<file path="src/rtl/fork_join_pkg.sv">
// Shared types for the fork/join scheduler: join modes, controller states and slot limit.
// The mode decoder folds the reserved encoding onto plain JOIN.
package fork_join_pkg;

    localparam int FJ_MAX_THREADS = 16;

    typedef enum logic [1:0] {
        FJ_JOIN      = 2'd0,
        FJ_JOIN_ANY  = 2'd1,
        FJ_JOIN_NONE = 2'd2
    } fj_mode_e;

    typedef enum logic [1:0] {
        FJ_IDLE,
        FJ_LAUNCH,
        FJ_RUN,
        FJ_DETACHED
    } fj_state_e;

    function automatic fj_mode_e decode_mode(input logic [1:0] raw);
        case (raw)
            2'd1:    return FJ_JOIN_ANY;
            2'd2:    return FJ_JOIN_NONE;
            default: return FJ_JOIN;
        endcase
    endfunction

endpackage

</file>
<file path="src/rtl/fj_watchdog.sv">
// Cycle counter for the fork group; expire is high while the count sits on a non-zero limit.
// The counter only runs while enabled, so expire lasts one cycle once the controller reacts.
module fj_watchdog #(
    parameter int TMO_W = 16
) (
    input  logic             clk,
    input  logic             rst,
    input  logic             clear,
    input  logic             enable,
    input  logic [TMO_W-1:0] limit,
    output logic             expire
);

    logic [TMO_W-1:0] count_q;

    always_ff @(posedge clk) begin
        if (rst || clear) begin
            count_q <= '0;
        end else if (enable) begin
            count_q <= count_q + 1'b1;
        end
    end

    assign expire = enable && (limit != '0) && (count_q == limit);

endmodule

</file>
<file path="src/rtl/fork_join_ctrl.sv">
// Fork/join scheduler: launches a masked group of workers, tracks completion and
// reports join, all-done, abort and watchdog timeout as registered one-cycle pulses.
module fork_join_ctrl
    import fork_join_pkg::*;
#(
    parameter int N_THREADS = 4,
    parameter int TMO_W     = 16
) (
    input  logic                 clk,
    input  logic                 rst,
    input  logic                 start_i,
    input  logic [1:0]           mode_i,
    input  logic [N_THREADS-1:0] mask_i,
    input  logic [TMO_W-1:0]     timeout_cycles_i,
    input  logic                 abort_i,
    input  logic [N_THREADS-1:0] done_i,
    output logic [N_THREADS-1:0] launch_o,
    output logic [N_THREADS-1:0] active_o,
    output logic [N_THREADS-1:0] kill_o,
    output logic                 joined_o,
    output logic                 all_done_o,
    output logic                 aborted_o,
    output logic                 timeout_o,
    output logic                 idle_o
);

    fj_state_e            state_q, state_d;
    fj_mode_e             mode_q;
    logic [N_THREADS-1:0] mask_q;
    logic [TMO_W-1:0]     tmo_q;
    logic [N_THREADS-1:0] active_q, active_d;
    logic [N_THREADS-1:0] launch_q, launch_d;
    logic [N_THREADS-1:0] kill_q, kill_d;
    logic                 joined_q, joined_d;
    logic                 all_done_q, all_done_d;
    logic                 aborted_q, aborted_d;
    logic                 timeout_q, timeout_d;
    logic                 cfg_load;
    logic                 wd_clear, wd_enable, wd_expire;
    logic [N_THREADS-1:0] live;
    logic                 any_hit, finished;

    assign wd_clear  = (state_q == FJ_LAUNCH);
    assign wd_enable = (state_q == FJ_RUN) || (state_q == FJ_DETACHED);

    fj_watchdog #(
        .TMO_W(TMO_W)
    ) u_watchdog (
        .clk   (clk),
        .rst   (rst),
        .clear (wd_clear),
        .enable(wd_enable),
        .limit (tmo_q),
        .expire(wd_expire)
    );

    // Threads still running after this cycle's completions are taken into account.
    assign live     = active_q & ~done_i;
    assign any_hit  = |(done_i & active_q);
    assign finished = (live == '0);

    always_comb begin
        state_d    = state_q;
        active_d   = active_q;
        launch_d   = '0;
        kill_d     = '0;
        joined_d   = 1'b0;
        all_done_d = 1'b0;
        aborted_d  = 1'b0;
        timeout_d  = 1'b0;
        cfg_load   = 1'b0;

        case (state_q)
            FJ_IDLE: begin
                if (start_i) begin
                    if (mask_i != '0) begin
                        cfg_load = 1'b1;
                        launch_d = mask_i;
                        joined_d = (decode_mode(mode_i) == FJ_JOIN_NONE);
                        state_d  = FJ_LAUNCH;
                    end else begin
                        joined_d   = 1'b1;
                        all_done_d = 1'b1;
                    end
                end
            end

            FJ_LAUNCH: begin
                active_d = mask_q;
                state_d  = (mode_q == FJ_JOIN_NONE) ? FJ_DETACHED : FJ_RUN;
            end

            FJ_RUN, FJ_DETACHED: begin
                active_d = live;
                // A final completion landing on the timeout match still counts as completion.
                if (abort_i || (wd_expire && !finished)) begin
                    kill_d    = live;
                    aborted_d = 1'b1;
                    timeout_d = !abort_i;
                    active_d  = '0;
                    state_d   = FJ_IDLE;
                end else if (state_q == FJ_DETACHED) begin
                    if (finished) begin
                        all_done_d = 1'b1;
                        state_d    = FJ_IDLE;
                    end
                end else if (mode_q == FJ_JOIN_ANY) begin
                    if (any_hit) begin
                        joined_d   = 1'b1;
                        all_done_d = finished;
                        state_d    = finished ? FJ_IDLE : FJ_DETACHED;
                    end
                end else if (finished) begin
                    joined_d   = 1'b1;
                    all_done_d = 1'b1;
                    state_d    = FJ_IDLE;
                end
            end

            default: begin
                active_d = '0;
                state_d  = FJ_IDLE;
            end
        endcase
    end

    always_ff @(posedge clk) begin
        if (rst) begin
            state_q    <= FJ_IDLE;
            mode_q     <= FJ_JOIN;
            mask_q     <= '0;
            tmo_q      <= '0;
            active_q   <= '0;
            launch_q   <= '0;
            kill_q     <= '0;
            joined_q   <= 1'b0;
            all_done_q <= 1'b0;
            aborted_q  <= 1'b0;
            timeout_q  <= 1'b0;
        end else begin
            state_q    <= state_d;
            active_q   <= active_d;
            launch_q   <= launch_d;
            kill_q     <= kill_d;
            joined_q   <= joined_d;
            all_done_q <= all_done_d;
            aborted_q  <= aborted_d;
            timeout_q  <= timeout_d;
            if (cfg_load) begin
                mode_q <= decode_mode(mode_i);
                mask_q <= mask_i;
                tmo_q  <= timeout_cycles_i;
            end
        end
    end

    assign launch_o   = launch_q;
    assign active_o   = active_q;
    assign kill_o     = kill_q;
    assign joined_o   = joined_q;
    assign all_done_o = all_done_q;
    assign aborted_o  = aborted_q;
    assign timeout_o  = timeout_q;
    assign idle_o     = (state_q == FJ_IDLE);

endmodule

</file>
<file path="config.mk">
export PLATFORM = asap7
export DESIGN_NAME = fork_join_ctrl
export DESIGN_NICKNAME = d
export VERILOG_FILES = /design/src/rtl/fork_join_pkg.sv /design/src/rtl/fj_watchdog.sv /design/src/rtl/fork_join_ctrl.sv
export SDC_FILE = /design/constraint.sdc
export NUM_CORES = 1
export LEC_CHECK = 0
export BUFFER_PORTS_ARGS = -buffer_cell BUFx3_ASAP7_75t_R
export CAP_MARGIN = 10
export CORE_ASPECT_RATIO = 0.7
export CORE_UTILIZATION = 61
export CORNER = TC
export DETAILED_ROUTE_END_ITERATION = 8
export GPL_TIMING_DRIVEN = 0
export MAX_ROUTING_LAYER = M5
export PLACE_DENSITY = 0.95
export SYNTH_ARGS = -nofsm -noshare
export SYNTH_HDL_FRONTEND = slang
export SYNTH_SLANG_ARGS = --single-unit
</file>
<file path="constraint.sdc">
# times in ps, capacitances in fF
create_clock -name clk -period 915 [get_ports clk]
set_clock_uncertainty 20 [all_clocks]
set_input_delay 91.5 -clock clk [delete_from_list [all_inputs] [get_ports clk]]
set_output_delay 91.5 -clock clk [all_outputs]
set_load 0.5 [all_outputs]
</file>
**Yosys cells after proc, flatten, opt, wreduce, memory -nomap -nowiden**

Index checks and enable logic that the tools add are counted.

- Bits in registers: 56
- Output and inout bits: 17
- Word-level logic and storage cells: 87

- $add $sub $neg: 1
- Eq/ne operators: 12
- Mux-type cells: 35
- Bitwise logic cells: 8
- Reduce and logical (&&, ||, !) cells: 19

Operators by type and width:

| operator | count |
|---|---|
| $mux W2 | 11 |
| $mux W1 | 18 |
| $add A16 B1 Y16 const B | 1 |
| $eq A16 B16 Y1 | 1 |
| $reduce_bool A16 Y1 | 1 |
| $eq A2 B2 Y1 const B | 5 |
| $and A4 B4 Y4 | 2 |
| $pmux W4 S2 | 1 |
| $reduce_or A4 Y1 | 2 |
| $eq A2 B1 Y1 const B | 3 |
| $pmux W2 S3 | 1 |
| $ne A5 B5 Y1 const B | 1 |
| $not A1 Y1 | 5 |
| $logic_not A4 Y1 | 1 |
| $mux W4 | 1 |
| $not A4 Y4 | 1 |
| $pmux W1 S2 | 2 |
| $pmux W2 S2 | 1 |
| $reduce_bool A4 Y1 | 1 |
| $reduce_or A2 Y1 | 2 |
| $logic_and A1 B1 Y1 | 3 |
| $logic_or A1 B1 Y1 | 3 |
| $reduce_and A3 Y1 | 1 |
| $reduce_or A3 Y1 | 1 |
| other kinds (5) | 6 |

**Logic depth before layout (Yosys ltp)**

- Depth in word-level cells: 9
- Depth in mapped cells: 7
- Gate-level depth less buffers: 6

**Modules after synthesis**

From an unflattened synthesis, not the netlist that was laid out.

- Cells, all modules: 302
- Area total of the unflattened synthesis: 39.424 µm²

By module, submodules not included:

| module | times used | cells an instance | area an instance (µm²) |
|---|---|---|---|
| fork_join_ctrl | 1 | 185 | 23.897 |
| fj_watchdog | 1 | 117 | 15.528 |

**Least setup slack after synthesis**

No wires, ideal clock.

- Path kind: register to register
- Start point: register u_watchdog.count_q[0]
- End point: register u_watchdog.count_q[15]
- Data arrival time: 312.6 ps
- Path slack: 567.5 ps
- Cell stages (with the launch flop): 7
- Path buffers: 0
- Clock period less this slack: 347.5 ps
- Cells stage by stage: DFFHQNx1 -> OR5x1 -> OR4x1 -> OR3x1 -> OR3x1 -> XOR2x2 -> AND2x4

- Cells in the longest elaborated chain, start to end: 1

Ends and longest elaborated chain:

| element | RTL line | source |
|---|---|---|
| from (decl) | fj_watchdog.sv:14 | `logic [TMO_W-1:0] count_q;` |
| from (signal assigned) | fj_watchdog.sv:20 | `count_q <= count_q + 1'b1;` |
| $add A16 B1 Y16 | fj_watchdog.sv:20 |  |

Every way passes these cells.
A chain may end at the register's enable or synchronous reset.

**Final worst setup path**

Same ends and word-level chain as after synthesis.

==> results.toml <==
[sta]
grt_setup_unrepaired = "false"
setup_viol_count_final = 0
layout_worst_path_cycle_share_pct = 40.9
timing.final.hold_violations = 0
max-slew-margin-rel_pct = 81.0
tightestPinTransition_ps = 60.8
finalMaxSlewViolations = 0
hold-worst-slack_ps = 16.8
layout_min_cycle_time_ps = 374
finalSetupTns_ps = 0
maxClockFrequency_ghz = 2.67

[logic_synthesis]
synthDominantAreaCellType = "DFFHQNx1_ASAP7_75t_R"
yosys_most_used_dff = "DFFHQNx1_ASAP7_75t_R"
yosys.area_share.adder_pct = 0
synth_seq_area_share_pct = 43.7
asyncSetResetFlopFracSynth_pct = 0
ys_seq_elements = 56
synth_comb_area_leader = "simple AND/OR/NAND/NOR gates"
synth.top_cells.by_area = "DFFHQNx1_ASAP7_75t_R (44%), NAND2x1_ASAP7_75t_R (8.2%), OA211x2_ASAP7_75t_R (7.8%)"
avg_inst_size_synth_um2 = 0.136
synth_compound_gate_area_share_pct = 15.3
number_of_nets_produced_by_synthesis = 304
synth_top_area_share_pct = 43.7
simple_logic_cell_fraction_of_the_synthesized_area_pct = 27.3
synthCells = 274
synth_cell_types = 27
synth.cell_area_um2 = 37.4
ys.warnings.count = 1
post_synth_xor_area_fraction_pct = 8.16

[clock_network]
clock-root-buffer = "BUFx2_ASAP7_75t_R"
clkTransAtPathRegs_ps = 50
cts_hold_buffers = 0
cts-root-to-sink-buffers = 2
worst_skew_pair.late_latency_ps = 61
h-tree-depth = 2
cts.sinks = 56
cts_tree = "built"
number_of_gates_resized_after_cts = 0
cts_setup_buffers = 0
cts_inserted_buffers = 5

[place]
port_buffers = 46
finalWeightedCongestion = 0.665
hpwlAfterDp_um = 561

[floorplanning]
placementRows = 23
core_region_area_um2 = 57.7
dieWidth_um = 11.4
effective_utilization_at_floorplan_pct = 64.8
ioPinCount = 47
floorplan_die_height_um = 8.55
die_area_um2 = 97.0

[setup_path]
critPathCaptureType = "flop"
worst-path-max-fanout = 6
critical_path_class = "flop to flop"
worstSetupStartpointType = "flop"
critPathSlowestCell = "DFFHQNx1_ASAP7_75t_R"
cpMostUsedCell = "OR3x1_ASAP7_75t_R"
timing.critical_path.arrival_ps = 404
worst-endpoint-required_ps = 945
critical_path.cell_chain = "OR5x1 -> OR4x1 -> OR3x1 -> OR3x1 -> XOR2x2 -> AND2x4"
timing.critical_path.slowest_cell_delay_ps = 78

[final_layout]
finish.net_count = 357
diodes = 0
filler_cell_count = 287
layout-drive-gt1-share_pct = 40.4
area_growth_pct = 15.9

[min_path]
hp-class = "input port to flop"

[grt]
grt_first_pass_wirelength_um = 1140
grt_max_degree = 17
global_route.overflow_total = 0
grt_pass1_vias = 2467
track_usage_pct = 12.2

[power]
total_power_mw = 0.133
worst_supply_voltage_drop_on_vdd_mv = 1.50
static-leakage-power_nw = 39.1
power_density_mw_per_mm2 = 3070

[routing]
dr.first_iter.drc_count = 68
routed_via_density = 7.29
antenna_left = 0
final_routed_wire_length_divided_by_cell_count_um = 1.89
drc_violation_count_after_routing = 0
firstDrtPassIters = 4
via_count = 2718
final_routed_wirelength_um = 704

[flow_run]
cap_violations = 0

[outcome]
run_status = "finished clean"
-- cell usage in the layout (no fill, tap or decap), types with 7 or more instances in the layout --
master	netlist	routed
BUFx2_ASAP7_75t_R	13	18
XOR2x2_ASAP7_75t_R	7	7
NAND2x1_ASAP7_75t_R	35	35
OA211x2_ASAP7_75t_R	25	25
XNOR2x2_ASAP7_75t_R	12	12
AND4x1_ASAP7_75t_R	7	7
DFFHQNx1_ASAP7_75t_R	56	56
BUFx3_ASAP7_75t_R	0	46
OR3x1_ASAP7_75t_R	15	15
AND3x1_ASAP7_75t_R	23	23
AND2x2_ASAP7_75t_R	10	10
INVx1_ASAP7_75t_R	26	26
-- synthesized netlist by cell type (6+ instances only) --
cell type / count
AND2x2_ASAP7_75t_R: 10
OAI21x1_ASAP7_75t_R: 6
INVx1_ASAP7_75t_R: 26
OA211x2_ASAP7_75t_R: 25
BUFx2_ASAP7_75t_R: 13
OR3x1_ASAP7_75t_R: 15
DFFHQNx1_ASAP7_75t_R: 56
AND4x1_ASAP7_75t_R: 7
XOR2x2_ASAP7_75t_R: 7
AO21x1_ASAP7_75t_R: 6
AND3x1_ASAP7_75t_R: 23
OR2x2_ASAP7_75t_R: 6
XNOR2x2_ASAP7_75t_R: 12
NAND2x1_ASAP7_75t_R: 35
-- flip-flops by register name, summed over array words and instances (netlist names) --
signal,count
aborted_o,1
active_o,4
all_done_o,1
joined_o,1
kill_o,4
launch_o,4
mask_q,4
mode_q,2
state_q,2
timeout_o,1
tmo_q,16
u_watchdog.count_q,16
-- metal layers --
layer	wire length [um]	part of all wire [%]	global-route usage, %	vias to the layer above
M2	282	40	22.3	1392
M3	307	44	16.9	228
M4	83	12	3.95	44
M5	31	4.4	2.65	0
M7	0	0	-	-
M6	0	0	-	0
M1	-	-	-	1054
-- critical path: cells and delay by family (launching register included) --
kind	cells	cell delay [ps]
AND/OR/NAND/NOR	5	228
flip-flops	1	78
XOR/XNOR	1	37
-- cell families after synthesis --
group | Yosys count
DFF | 56
xor gates and xnor gates | 19
AOI/OAI and AO/OA | 49
buffers and inverters | 39
and+or+nand+nor | 111
-- stage by stage --
step | area, um^2 | setup WS, ps | cells | utilization (%)
6_report | 43.3 | 541 | 373 | 75.1
5_1_grt | 43.3 | 533 | 373 | 75.1
4_1_cts | 43.3 | 543 | 373 | 75.1
3_5_place_dp | 42.7 | 550 | 366 | 74.1
3_3_place_gp | 42.7 | 554 | 366 | 74.1
2_1_floorplan | 37.4 | 568 | 274 | -
-- final timing paths --
| path | endpoint | slack, ps | startpoint | cells after the start |
|---|---|---|---|---|
| hold reg to reg | active_o[2] | 38 | active_o[2] | 1 |
| setup / recovery | u_watchdog.count_q[15] | 541 | u_watchdog.count_q[0] | 6 |
| hold / removal | launch_o[3] | 17 | mask_i[3] | 2 |
| setup reg to reg | u_watchdog.count_q[15] | 541 | u_watchdog.count_q[0] | 6 |
-- power breakdown --
part / switching [mW] / internal [mW] / leakage [nW] / total, mW
sequential: 0.00325 / 0.0758 / 12.5 / 0.0791
clock: 0.0221 / 0.00833 / 0.605 / 0.0304
combinational: 0.00998 / 0.0134 / 26.0 / 0.0234
-- final cells by class --
class                      count  area, um^2  share of cell area (%)
buffer                        13       0.948                    2.19
clock buffer                   6       0.481                    1.11
clock inverter                 1       0.102                   0.236
inverter                      26        1.14                    2.63
multi-input combinational    179        18.9                    43.7
sequential                    56        16.3                    37.7
tap                           46        1.34                    3.10
timing repair buffer          46        4.02                    9.29
Power figures use the tool's default switching activity.
